$ cat src/rtl/mem_arbiter_pkg.sv
// Shared state/op encodings and defaults for the instruction/data memory arbiter.
package mem_arbiter_pkg;

  localparam int unsigned MEM_LAT_DEF = 4;
  localparam int unsigned CNT_W       = 4;

  typedef enum logic [1:0] {
    IDLE  = 2'd0,
    D_ACC = 2'd1,
    I_ACC = 2'd2,
    RESP  = 2'd3
  } state_t;

  typedef enum logic [1:0] {
    OP_FETCH = 2'd0,
    OP_RD    = 2'd1,
    OP_WR    = 2'd2
  } op_t;

endpackage

$ cat src/rtl/arb_lat_counter.sv
// Loadable down-counter with a zero flag; times fixed-latency operations.
module arb_lat_counter #(
  parameter int unsigned W = 4
) (
  input  logic         clk,
  input  logic         rst_n,
  input  logic         load,
  input  logic         en,
  input  logic [W-1:0] load_val,
  output logic         zero_c
);

  logic [W-1:0] count;

  // Saturates at zero so an idle enable cannot wrap around.
  always_ff @(posedge clk or negedge rst_n) begin
    if (!rst_n) begin
      count <= '0;
    end else if (load) begin
      count <= load_val;
    end else if (en && (count != '0)) begin
      count <= count - W'(1);
    end
  end

  assign zero_c = (count == '0);

endmodule

$ cat src/rtl/mem_arbiter.sv
// Arbitrates one fixed-latency memory between the core's fetch and data ports;
// data requests win, each access is sequenced and answered with a hit pulse.
module mem_arbiter
  import mem_arbiter_pkg::*;
#(
  parameter int unsigned MEM_LAT = MEM_LAT_DEF,
  parameter int unsigned ADDR_W  = 16,
  parameter int unsigned DATA_W  = 16
) (
  input  logic              clk,
  input  logic              rst,
  input  logic [ADDR_W-1:0] i_addr,
  output logic [DATA_W-1:0] instr,
  output logic              i_hit,
  input  logic [ADDR_W-1:0] d_addr,
  input  logic              d_re,
  input  logic              d_we,
  input  logic [DATA_W-1:0] d_wdata,
  output logic [DATA_W-1:0] rd_data,
  output logic              d_hit,
  output logic [ADDR_W-1:0] mem_addr,
  output logic              mem_re,
  output logic              mem_we,
  output logic [DATA_W-1:0] mem_wdata,
  input  logic [DATA_W-1:0] mem_rdata
);

  localparam logic [CNT_W-1:0] LAT_LOAD = CNT_W'(MEM_LAT - 1);

  state_t            state, state_nx;
  op_t               op, op_nx;
  logic [ADDR_W-1:0] addr_nx;
  logic [DATA_W-1:0] wdata_nx;
  logic [DATA_W-1:0] resp, resp_nx;
  logic              re_nx, we_nx;
  logic              cnt_load, cnt_en, cnt_zero;

  arb_lat_counter #(.W(CNT_W)) u_lat_cnt (
    .clk      (clk),
    .rst_n    (rst),
    .load     (cnt_load),
    .en       (cnt_en),
    .load_val (LAT_LOAD),
    .zero_c   (cnt_zero)
  );

  // State, latched access and strobes; reset drops the strobes immediately.
  always_ff @(posedge clk or negedge rst) begin
    if (!rst) begin
      state     <= IDLE;
      op        <= OP_FETCH;
      mem_addr  <= '0;
      mem_wdata <= '0;
      mem_re    <= 1'b0;
      mem_we    <= 1'b0;
      resp      <= '0;
    end else begin
      state     <= state_nx;
      op        <= op_nx;
      mem_addr  <= addr_nx;
      mem_wdata <= wdata_nx;
      mem_re    <= re_nx;
      mem_we    <= we_nx;
      resp      <= resp_nx;
    end
  end

  always_comb begin
    state_nx = state;
    op_nx    = op;
    addr_nx  = mem_addr;
    wdata_nx = mem_wdata;
    resp_nx  = resp;
    re_nx    = 1'b0;
    we_nx    = 1'b0;
    cnt_load = 1'b0;
    cnt_en   = 1'b0;
    case (state)
      IDLE: begin
        cnt_load = 1'b1;
        if (d_re || d_we) begin
          // A simultaneous read and write request is served as a write.
          state_nx = D_ACC;
          addr_nx  = d_addr;
          wdata_nx = d_wdata;
          op_nx    = d_we ? OP_WR : OP_RD;
          re_nx    = !d_we;
          we_nx    = d_we;
        end else begin
          state_nx = I_ACC;
          addr_nx  = i_addr;
          op_nx    = OP_FETCH;
          re_nx    = 1'b1;
        end
      end
      D_ACC, I_ACC: begin
        if (cnt_zero) begin
          state_nx = RESP;
          if (op != OP_WR) begin
            resp_nx = mem_rdata;
          end
        end else begin
          cnt_en = 1'b1;
          re_nx  = mem_re;
          we_nx  = mem_we;
        end
      end
      RESP: begin
        state_nx = IDLE;
      end
      default: begin
        state_nx = IDLE;
      end
    endcase
  end

  // Hits are qualified by the core's live request so a redirected PC or a
  // withdrawn data request never sees a stale completion.
  assign i_hit   = (state == RESP) && (op == OP_FETCH) && (i_addr == mem_addr);
  assign instr   = i_hit ? resp : '0;
  assign d_hit   = (state == RESP) && (op != OP_FETCH) && (d_re || d_we);
  assign rd_data = ((state == RESP) && (op == OP_RD)) ? resp : '0;

endmodule

$ cat config.mk
export PLATFORM = asap7
export DESIGN_NAME = mem_arbiter
export DESIGN_NICKNAME = d
export VERILOG_FILES = /design/src/rtl/mem_arbiter_pkg.sv /design/src/rtl/arb_lat_counter.sv /design/src/rtl/mem_arbiter.sv
export SDC_FILE = /design/constraint.sdc
export NUM_CORES = 1
export LEC_CHECK = 0
export ABC_AREA = 1
export BUFFER_PORTS_ARGS = -buffer_cell BUFx2_ASAP7_75t_R
export CORE_MARGIN = 1
export CORE_UTILIZATION = 36
export CORNER = TC
export CTS_CLUSTER_SIZE = 14
export DETAILED_ROUTE_END_ITERATION = 8
export HOLD_SLACK_MARGIN = 12.0
export PLACE_DENSITY = 0.72
export SETUP_SLACK_MARGIN = 15.0
export SYNTH_ARGS = -nofsm -noshare
export SYNTH_HDL_FRONTEND = slang
export SYNTH_SLANG_ARGS = --single-unit
export TNS_END_PERCENT = 10
$ cat constraint.sdc
# times in ps, capacitances in fF
create_clock -name clk -period 300 [get_ports clk]
set_clock_uncertainty 5 [all_clocks]
set_input_delay 30 -clock clk [delete_from_list [all_inputs] [get_ports clk]]
set_output_delay 30 -clock clk [all_outputs]
set_load 0.5 [all_outputs]
# Yosys cells after proc, flatten, opt, wreduce, memory -nomap -nowiden
# Cells that the tools add are included.
[word_totals]
out_inout_bits = 68
in_bits = 68
reg_bits = 58
[op_classes]
n_reduce_logical = 17
add_sub_neg = 1
n_eq_ne = 7
n_mux = 18
[op_table]
columns = ["cell", "count"]
rows = [
  ["16-bit 2-to-1 mux", 3],
  ["16-bit equality test", 1],
  ["2-bit 2-to-1 mux", 4],
  ["4-bit 2-to-1 mux", 2],
  ["1-bit logical AND", 6],
  ["1-bit 2-to-1 mux", 6],
  ["2-bit one-hot mux with 3 select lines", 1],
  ["2-bit by 1-bit equality test with 1-bit output (second input constant)", 2],
  ["2-bit equality test (second input constant)", 2],
  ["2-bit zero test", 2],
  ["4-bit zero test", 1],
  ["2-bit != test (second input constant)", 2],
  ["1-bit one-hot mux with 2 select lines", 2],
  ["2-bit nonzero test", 2],
  ["4-bit nonzero test", 1],
  ["4-bit by 1-bit subtractor with 4-bit output (second input constant)", 1],
  ["3-bit AND reduction", 1],
  ["2-bit AND reduction", 1],
  ["2-bit OR reduction", 1],
  ["1-bit zero test", 1],
  ["1-bit logical OR", 1],
]

# Logic depth before layout (Yosys ltp)
# Gate-level depths: netlist of run 1.
[depth]
depth_word = 6
mapped_depth = 9
ltp_nobuf = 8

# Hierarchy
# Synthesis of run 1 repeated with hierarchy kept, for this count alone.
[hier_totals]
hier_cells = 368
hier_area_um2 = 51.511
[by_module_without_submodules]
columns = ["module", "area_each_um2", "instances", "seq_area_each_um2", "cells_each"]
rows = [
  ["mem_arbiter", 46.889, 1, 20.470, 333],
  ["arb_lat_counter", 4.622, 1, 1.516, 35],
]

# Worst setup path before layout of run 1
# OpenSTA, ideal clock, no wires.
[synth_path]
path_type = "register to register"
start = "reg u_lat_cnt.count[0]"
end = "reg resp[0]"
arrival_time_ps = 234.7
required_ps = 266.5
setup_time_ps = 28.5
path_stages_with_launch = 9
setup_slack_ps = 31.8
cell_sequence = "DFFASRHQNx1 NAND2x2 NOR2x2 NAND2x2 INVx3 NAND2x2 NOR2x2 BUFx6f OAI21x1"
[synth_between]
elab_chain_len = 2
[synth_lines]
columns = ["item", "line_no", "source"]
rows = [
  ["start: declaration", "arb_lat_counter.sv:13", "logic [W-1:0] count;"],
  ["start signal: assignment", "arb_lat_counter.sv:20", "count <= load_val;"],
  ["start signal: assignment", "arb_lat_counter.sv:22", "count <= count - W'(1);"],
  ["4-bit zero test", "arb_lat_counter.sv:26", "assign zero_c = (count == '0);"],
  ["3-bit AND reduction (no source line)", "n/a", ""],
  ["end signal: assignment", "mem_arbiter.sv:64", "resp <= resp_nx;"],
  ["end: declaration", "mem_arbiter.sv:34", "logic [DATA_W-1:0] resp, resp_nx;"],
]
# No other way between the ends.
# A chain may end at the register's enable or synchronous reset.

# Final worst setup path of run 1
[layout_path]
start = "reg mem_addr[9]"
end = "out instr[5]"
[layout_between]
elab_chain_len = 3
[layout_lines]
columns = ["item", "line_no", "source"]
rows = [
  ["start: declaration", "mem_arbiter.sv:21", "output logic [ADDR_W-1:0] mem_addr,"],
  ["start signal: assignment", "mem_arbiter.sv:60", "mem_addr <= addr_nx;"],
  ["16-bit equality test", "mem_arbiter.sv:119", "assign i_hit = (state == RESP) && (op == OP_FETCH) && (i_addr == mem_addr);"],
  ["1-bit logical AND", "mem_arbiter.sv:119", ""],
  ["16-bit 2-to-1 mux", "mem_arbiter.sv:120", "assign instr = i_hit ? resp : '0;"],
  ["end: declaration", "mem_arbiter.sv:13", "output logic [DATA_W-1:0] instr,"],
]
# No other way between the ends.

==> summary.md, run 1 <==
| Metric | Value |
|---|---|
| Outcome | `complete, but fails checks` |
| Failing checks | `setup timing` |
| Crit path launch | `mem_addr[9]` |
| Setup TNS | `-412 ps` |
| Global-route wire length before repair | `around 2000 um` |
| Clock Sinks | `just under 60` |
| # Max-Cap Violations | `0` |
| Tot Pwr | `1.37 mW` |
| Via density | `about 5.7` |
| Top area cells in the synthesized netlist | `DFFASRHQNx1 43%, NOR2x1 6.4%, NOR3x1 5.4%` |
| CTS tree | `done` |
| Pleak | `63.0 nW` |
| GR Overflow Total | `0` |
| Fin nets | `between 700 and 800` |
| Die area | `slightly below 200 um2` |
| Post-synth top flop | `DFFASRHQNx1` |
| Iter 0 DRT Violations | `80` |
| Vias in the first global route | `roughly 4200` |
| Final period util | `109%` |
| Site Rows | `43` |
| Dpl cell area | `~65 um2` |
| Min Tclk post-route | `~330 ps` |
| Chip width | `around 14 um` |
| Clock Latency Late Sink | `just over 60 ps` |
| Most used cell, CP | `NOR2x1` |
| DR WL M4 | `~110 um` |
| Port bufs | `about 140` |
| Worst-path cell chain | `NOR2x1 > NOR2x1 > NAND2x1 > NOR2x1 > NAND3x2 > BUFx6f > NOR3x1 > BUFx3` |
| Post-detailed-route count of antenna-violating nets | `0` |
| Switching power | `0.518 mW` |
| Relative slew slack | `between 50 and 60%` |
| Setup Viol. Count Final | `17` |
| RR Startpoint | `state[0]` |
| Pwr dens | `between 15000 and 20000 mW/mm2` |
| Root buf cell | `BUFx4` |
| Avg Synthesized Cell Area | `0.144 um2` |
| Synth area leader | `DFFASRHQNx1` |
| Seq/Total Area, Yosys | `a little over two fifths` |
| Unrepaired setup endpoints after global routing | `true` |
| Crit-path max FO | `8` |
| H-tree depth | `3` |
| Ys Warns | `1` |
| Highest routed layer | `M5` |
| Synthesized instance count | `roughly 350` |
| Peak supply drop | `4.53 mV` |
| Core area | `between 100 and 150 um2` |
| I/O pins | `between 100 and 150` |
| Count leader, synth | `INVx1` |
| Fraction of power spent switching nets | `~38%` |
| Reg2Reg Depth | `9` |
| Post-synth top cells | `60 x INVx1, 58 x DFFASRHQNx1, 37 x NOR2x1, 20 x OAI21x1, 19 x AO21x1` |
| Starting Density | `36.9%` |
| Slowest CP cell | `DFFASRHQNx1` |
| Clk slew on worst S/H paths | `20 ps` |
| Startpoint Class | `flip-flop` |
| Hold Path Class | `primary input to asynchronous set/reset pin` |
| Non-Filler Cell Area, Final | `a little under 80 um2` |
| Synthesized flop and latch total | `58` |
| Post-Syn Area | `50.7 um2` |
| Routability congestion estimate | `between 0.5 and 0.6` |
| Fmax | `~3000 MHz` |
| Largest net degree at the start of global routing | `34` |
| Maximum root-to-sink buffer count | `2` |
| CP arrival | `a little under 300 ps` |
| Async set-or-reset flop fraction in the synthesized netlist | `100%` |
| Crit end category | `primary output` |
| Max-slew violations | `0` |
| Via count | `roughly 4200` |
| Area delta synth->final | `53.3%` |
| Sequential share of power | `between 30% and 40%` |
| Worst slack, placed | `approximately 17 ps` |
| Crit-path max cell delay | `roughly 69 ps` |
| Remaining DRCs | `0` |
| Top cell type's share of synthesized area | `between 40% and 50%` |
| Die H | `roughly 14 um` |
| Yosys cell types | `29` |
| ANT cells | `0` |
| Worst-Margin Slew | `136 ps` |
| Final hold violations | `0` |
| Clock power frac | `13.6%` |
| Drt first pass iters | `4` |
| Internal power | `~0.85 mW` |
| Routed WL per cell | `1.67 um` |
| Critical setup path kind | `flip-flop to primary output` |
| M3 wire len | `roughly 620 um` |
| Fraction of layout cells with a size suffix above 1 | `51.3%` |
| Worst Path Required | `265 ps` |
| Setup ws final | `-26.2 ps` |
| WL final | `about 1200 um` |
| Total GRT Usage | `8.02%` |
| Final core utilization | `a little under three fifths` |
| CTS buffer count | `9` |
| M2 wire length | `428 um` |
| Final HPWL DP | `~870 um` |
| Combinational Power Share | `around half` |
## power groups by stage
stage | Combinational [mW] | Clock [mW] | Sequential (mW)
3_5_place_dp | 0.577 | 0 | 0.510
4_1_cts | 0.676 | 0.189 | 0.502
6_report | 0.681 | 0.186 | 0.501
5_1_grt | 0.717 | 0.196 | 0.510
2_1_floorplan | 0.426 | 0 | 0.500
3_3_place_gp | 0.569 | 0 | 0.508
## cell families (layout without fill, tap and decap cells)
logic type	Yosys count	in the layout	share of synthesized area (%)
DFF	58	58	43.4
AOI/OAI and AO/OA	82	82	18.2
other	1	58	0.0864
and+or+nand+nor	124	124	27.1
buffers and inverters	79	332	9.01
xor gates and xnor gates	7	7	2.22
## critical path, delay by kind of cell, from the launching register on
family | cells | cell delay, ps
AND/OR/NAND/NOR | 6 | 108
flip-flops | 1 | 69
buffers and inverters | 2 | 50
## sequential cells by signal, summed over array words and instances (netlist names)
signal and flops:
mem_addr 16, mem_wdata 16, resp 16, u_lat_cnt.count 4, op 2, state 2
mem_re 1, mem_we 1
## cell type report
class,count,area [um2]
repair buffers,254,20.9
clock buffers,15,1.76
multi-input cells,213,25.1
inverters,62,2.76
tie cells,58,2.54
flip-flops and latches,58,22.0
fillers,656,59.6
clock inverters,1,0.0729
well taps,86,2.51
## worst paths after layout
check,to,slack [ps]
max,instr[5],-26
min,state[1],11
max reg2reg,resp[15],20
min reg2reg,u_lat_cnt.count[2],51
max in group asynchronous,resp[11],216
min in group clk,resp[11],16
## metal layers
layer | track usage, % | up-vias
M4 | 2.73 | 89
M7 | 0 | -
M1 | - | 1667
M5 | 4.05 | 0
M6 | 0 | 0
M2 | 16.2 | 2229
M3 | 16.5 | 261
## cell usage in the layout, fill, tap and decap left out, drive strengths merged, types with 3 or more instances in the layout
cell type and count:
BUF 269, XNOR2 5, OR3 13, AO21 19, TIEHI 58, NAND2 32
AO22 17, DFFASRHQN 58, OA21 17, INV 63, OAI22 3, AND2 18
NOR2 40, OAI21 20, NOR3 17
## metrics by stage
stage	hold slack, ps	std cells
after global routing	12.4	747
after floorplan	3.84	408
final	11.5	747
after detailed placement	50.0	625
after global placement	49.7	625
after CTS	12.2	745
## timing repair
action,CTS,global route
setup buffers,4,0
endpoints found under the hold margin,80,1
hold buffers,100,1
endpoints found under the setup margin,33,40
pin swaps,17,7
cloned,0,1
resized for setup,66,7
(Power assumes the default switching activity.)
==> run 2: changes to the inputs <==
--- a/config.mk
+++ b/config.mk
@@ -10,9 +10,11 @@
 export CORE_MARGIN = 1
 export CORE_UTILIZATION = 36
 export CORNER = TC
-export CTS_CLUSTER_SIZE = 14
+export CTS_BUF_LIST = BUFx4_ASAP7_75t_R BUFx8_ASAP7_75t_R
+export CTS_CLUSTER_SIZE = 40
 export DETAILED_ROUTE_END_ITERATION = 8
 export HOLD_SLACK_MARGIN = 12.0
+export MAX_ROUTING_LAYER = M5
 export PLACE_DENSITY = 0.72
 export SETUP_SLACK_MARGIN = 15.0
 export SYNTH_ARGS = -nofsm -noshare
==> summary.md, run 2 (synthesized netlist as in run 1, its figures left out) <==
| Metric | Value |
|---|---|
| Outcome | `complete, but fails checks` |
| Failing checks | `setup timing` |
| Drt first pass iters | `4` |
| Area delta synth->final | `53.1%` |
| Bufs and invs on worst path | `2` |
| Maximum root-to-sink buffer count | `2` |
| Most common cell after layout, fill and taps aside | `BUFx2` |
| ANT cells | `0` |
| Clock Sinks | `between 50 and 60` |
| Final period util | `109%` |
| Post-detailed-route count of antenna-violating nets | `0` |
| Routability congestion estimate | `between 0.5 and 0.6` |
| WL final | `1250 um` |
| Setup Viol. Count Final | `17` |
| CTS buffer count | `9` |
| Vias in the first global route | `around 4300` |
| Commonest cells after routing, fill and taps aside | `208 x BUFx2, 59 x INVx1, 58 x DFFASRHQNx1, 58 x TIEHIx1, 35 x NOR2x1` |
| Final hold violations | `0` |
| Setup ws final | `-27.4 ps` |
| Die area | `192 um2` |
| # Max-Cap Violations | `0` |
| Biggest regs | `mem_addr x16, mem_wdata x16, resp x16` |
| Critical setup path kind | `flip-flop to primary output` |
| GR Overflow Total | `0` |
| Worst-path cell chain | `NOR2x1 > NOR2x1 > NAND2x1 > NOR2x1 > NAND3x2 > BUFx6f > NOR3x1 > BUFx3` |
| Via count | `~4300` |
| Startpoint Class | `flip-flop` |
| Hold Path Class | `primary input to flip-flop` |
| Die H | `13.9 um` |
| Root buf cell | `BUFx4` |
| Routed WL per cell | `around 1.7 um` |
| Peak supply drop | `about 4.5 mV` |
| Total GRT Usage | `10.6%` |
| Clk slew on worst S/H paths | `between 15 and 20 ps` |
| Min Tclk post-route | `roughly 330 ps` |
| Relative slew slack | `58.7%` |
| Crit-path max FO | `8` |
| Max-slew violations | `0` |
| Worst-Margin Slew | `about 130 ps` |
| Crit-path max cell delay | `73 ps` |
| H-tree depth | `3` |
| Chip width | `between 10 and 15 um` |
| Worst Path Required | `265 ps` |
| Remaining DRCs | `0` |
| Crit end category | `primary output` |
| Via density | `between 5 and 6` |
| CTS tree | `done` |
| Slowest CP cell | `DFFASRHQNx1` |
| Pleak | `roughly 63 nW` |
| Most used cell, CP | `NOR2x1` |
| Clock Latency Late Sink | `between 60 and 70 ps` |
| Port bufs | `about 140` |
| Fin nets | `slightly above 700` |
| Core area | `137 um2` |
| Setup TNS | `-431 ps` |
| Site Rows | `43` |
| Fraction of layout cells with a size suffix above 1 | `about half` |
| Starting Density | `between 30% and 40%` |
| Unrepaired setup endpoints after global routing | `true` |
| I/O pins | `approximately 140` |
| Pwr dens | `roughly 17000 mW/mm2` |
| Final HPWL DP | `roughly 880 um` |
| CP arrival | `around 300 ps` |
| Iter 0 DRT Violations | `around 110` |
| Final core utilization | `a little under three fifths` |
| Fmax | `just over 3000 MHz` |
| Global-route wire length before repair | `2020 um` |
| Top Family by Delay on Critical Path | `simple AND/OR/NAND/NOR gates` |
| Largest net degree at the start of global routing | `34` |
## run 2: cell type report
| class | instances | area (um2) |
|---|---|---|
| well taps | 86 | 2.51 |
| inverters | 62 | 2.77 |
| repair buffers | 255 | 20.9 |
| clock inverters | 2 | 0.131 |
| clock buffers | 14 | 1.57 |
| fillers | 678 | 59.7 |
| multi-input cells | 213 | 25.1 |
| tie cells | 58 | 2.54 |
| flip-flops and latches | 58 | 22.0 |
## run 2: what timing repair did
action                                  in CTS  in global routing
endpoints found under the hold margin       80                  4
pin swaps                                   24                  1
hold buffers                               100                  3
endpoints found under the setup margin      33                 49
setup buffers                                3                  0
gates resized for setup                     69                  4
gates cloned                                 1                  0
## run 2: path summary, 6_finish.rpt
check,start,endpoint,cells after the start,slack (ps)
hold reg to reg,u_lat_cnt.count[2],u_lat_cnt.count[2],1,51
hold / removal,d_wdata[15],mem_wdata[15],4,17
min in group asynchronous,rst,state[0],5,30
setup reg to reg,state[0],resp[15],9,14
setup / recovery,mem_addr[7],instr[2],8,-27
max in group asynchronous,rst,resp[11],5,200
## run 2: stage by stage
step | std cells | power, mW | hold WS, ps | area (um2) | setup slack (ps)
CTS | 745 | 1.36 | 12.4 | 77.2 | -28.5
finish | 748 | 1.36 | 17.3 | 77.6 | -27.4
detailed placement | 625 | 1.09 | 49.8 | 65.2 | 15.8
global route | 748 | 1.41 | 12.6 | 77.6 | -43.6
floorplan | 408 | 0.927 | 3.84 | 53.1 | 31.8
global placement | 625 | 1.08 | 49.7 | 65.2 | 21.8
## run 2: metal layers
metal | wire (um) | part of all wire, % | vias to the layer above | global-route usage (%)
M4 | 105 | 8.4 | 91 | 2.56
M3 | 632 | 51 | 267 | 16.8
M5 | 80 | 6.4 | 0 | 3.90
M1 | - | - | 1669 | -
M7 | 0 | 0 | - | -
M2 | 432 | 35 | 2259 | 16.7
M6 | 0 | 0 | 0 | -
## run 2: power by group
part	leakage (nW)	internal, mW	switching (mW)
Clock	2.04	0.0953	0.0801
Sequential	10.1	0.393	0.111
Combinational	50.6	0.349	0.327
Total	62.7	0.837	0.518
## run 2: tightest hold or removal path, cell delays in order
cell    delay [ps]
BUFx2           15
BUFx2           17
BUFx2           17
AO21x1          19
==> run 3: changes to the inputs <==
==> constraint.sdc (replaced) <==
# times in ps, capacitances in fF
create_clock -name clk -period 390 [get_ports clk]
set_clock_uncertainty 5 [all_clocks]
set_input_delay 39 -clock clk [delete_from_list [all_inputs] [get_ports clk]]
set_output_delay 39 -clock clk [all_outputs]
set_load 0.5 [all_outputs]
==> summary.md, run 3 (synthesized netlist as in run 1, its figures left out) <==
| Metric | Value |
|---|---|
| Remaining DRCs | `0` |
| Reg-to-reg endpoint | `resp[13]` |
| Fraction of power spent switching nets | `just under 40%` |
| Pleak | `around 52 nW` |
| Fill cells | `slightly above 700` |
| Setup Viol. Count Final | `0` |
| Post-detailed-route count of antenna-violating nets | `0` |
| Final core utilization | `between 50 and 60%` |
| # Max-Cap Violations | `0` |
| Commonest cells after routing, fill and taps aside | `207 x BUFx2, 60 x INVx1, 58 x DFFASRHQNx1, 58 x TIEHIx1, 37 x NOR2x1` |
| Setup ws final | `32.2 ps` |
| Peak supply drop | `between 3 and 4 mV` |
| GR Overflow Total | `0` |
| Starting Density | `between 30 and 40%` |
| Crit path launch | `state[0]` |
| Die H | `13.9 um` |
| M2 wire length | `between 400 and 500 um` |
| Routability congestion estimate | `slightly below 0.6` |
| Switching power | `around 0.38 mW` |
| Largest net degree at the start of global routing | `54` |
| Final period util | `91.8%` |
| Clock Sinks | `58` |
| Area delta synth->final | `42.6%` |
| Maximum root-to-sink buffer count | `2` |
| Worst Path Required | `about 350 ps` |
| Crit end category | `primary output` |
| Outcome | `completed` |
| Sequential share of power | `40.0%` |
| WHS | `roughly 15 ps` |
| Pwr dens | `13600 mW/mm2` |
| Via density | `5.70` |
| Reg-to-reg slack, setup | `about 74 ps` |
| Routed WL per cell | `roughly 1.7 um` |
| ANT cells | `0` |
| Core area | `137 um2` |
| I/O pins | `about 140` |
| CTS buffer count | `9` |
| Non-Filler Cell Area, Final | `slightly above 70 um2` |
| Tot Pwr | `a little under 1 mW` |
| Reg area | `between 20 and 25 um2` |
| Dpl cell area | `roughly 64 um2` |
| Die area | `a little under 200 um2` |
| Worst slack, placed | `~67 ps` |
| Multi-input logic area | `roughly 24 um2` |
| Iter 0 DRT Violations | `between 40 and 50` |
| Worst-Margin Slew | `~240 ps` |
| Clock Latency Late Sink | `around 60 ps` |
| CP arrival | `314 ps` |
| CP endpoint | `rd_data[2]` |
| CTS tree | `done` |
| Placed cells | `approximately 620` |
| Global-route wire length before repair | `around 1900 um` |
| Fraction of layout cells with a size suffix above 1 | `between 40% and 50%` |
| Combinational Power Share | `a little under half` |
| Internal power | `roughly 0.60 mW` |
| Chip width | `13.9 um` |
| Root buf cell | `BUFx4` |
| Total GRT Usage | `about a tenth` |
| Biggest regs | `mem_addr x16, mem_wdata x16, resp x16` |
| Most common cell after layout, fill and taps aside | `BUFx2` |
| WL final | `about 1200 um` |
| Final hold violations | `0` |
| Vias in the first global route | `roughly 4200` |
| DR WL M4 | `approximately 83 um` |
| Setup TNS | `0 ps` |
| Startpoint Class | `flip-flop` |
| Max-slew violations | `0` |
| Unrepaired setup endpoints after global routing | `false` |
| Site Rows | `43` |
| Hold Path Class | `primary input to flip-flop` |
| H-tree depth | `3` |
| Critical setup path kind | `flip-flop to primary output` |
| Via count | `4068` |
| Clock power frac | `14.1%` |
| Clk slew on worst S/H paths | `~20 ps` |
| M3 wire len | `around 600 um` |
| Fmax | `2790 MHz` |
| Reg2Reg Depth | `8` |
| Fin nets | `approximately 690` |
| Drt first pass iters | `3` |
| Crit-path max FO | `16` |
| Relative slew slack | `23.9%` |
| Port bufs | `135` |
| Non-filler cells, final | `slightly above 700` |
| Final HPWL DP | `between 800 and 900 um` |
| RR Startpoint | `u_lat_cnt.count[0]` |
| Min Tclk post-route | `about 360 ps` |
run 3: layer usage:
layer	up-vias	part of all wire, %	track usage, %
M7	-	0	-
M6	0	0	-
M5	0	6.4	3.68
M4	89	6.9	2.32
M3	211	50	16.1
M2	2167	37	15.8
M1	1601	-	-
run 3: area by class of cell:
type / count / area share [%]
Timing Repair Buffer: 221 / 23.0
Multi-Input combinational cell: 213 / 33.3
Sequential cell: 58 / 30.4
Clock inverter: 2 / 0.162
Clock buffer: 14 / 2.28
Tie cell: 58 / 3.51
Tap cell: 86 / 3.47
Inverter: 62 / 3.82
run 3: worst min-delay path by stage:
stage	startpoint	to	slack [ps]	cells past startpoint
2_1_floorplan	rst	mem_addr[0]	13	0
3_3_place_gp	u_lat_cnt.count[2]	u_lat_cnt.count[2]	51	1
3_5_place_dp	u_lat_cnt.count[2]	u_lat_cnt.count[2]	51	1
4_1_cts	d_addr[1]	mem_addr[1]	12	3
5_1_grt	d_addr[15]	mem_addr[15]	12	3
6_report	d_addr[9]	mem_addr[9]	15	3
run 3: power by group through the flow:
stage	Clock, mW	Combinational, mW	Sequential [mW]
finish	0.139	0.450	0.392
global route	0.147	0.475	0.398
CTS	0.142	0.448	0.392
detailed placement	0	0.433	0.396
global placement	0	0.426	0.394
floorplan	0	0.328	0.385
run 3: worst max-delay path: stages, from the launching register on:
cell and delay [ps]:
DFFASRHQNx1 80, NOR2x1 38, AND3x1 77, AND2x2 38, BUFx2 18
run 3: repair_timing:
action                     CTS  global route
setup buffers                2             5
setup endpoints to repair   17             1
hold buffers                68             4
hold endpoints to repair    36             4
pin swaps                    1             1
gates resized for setup      0             0
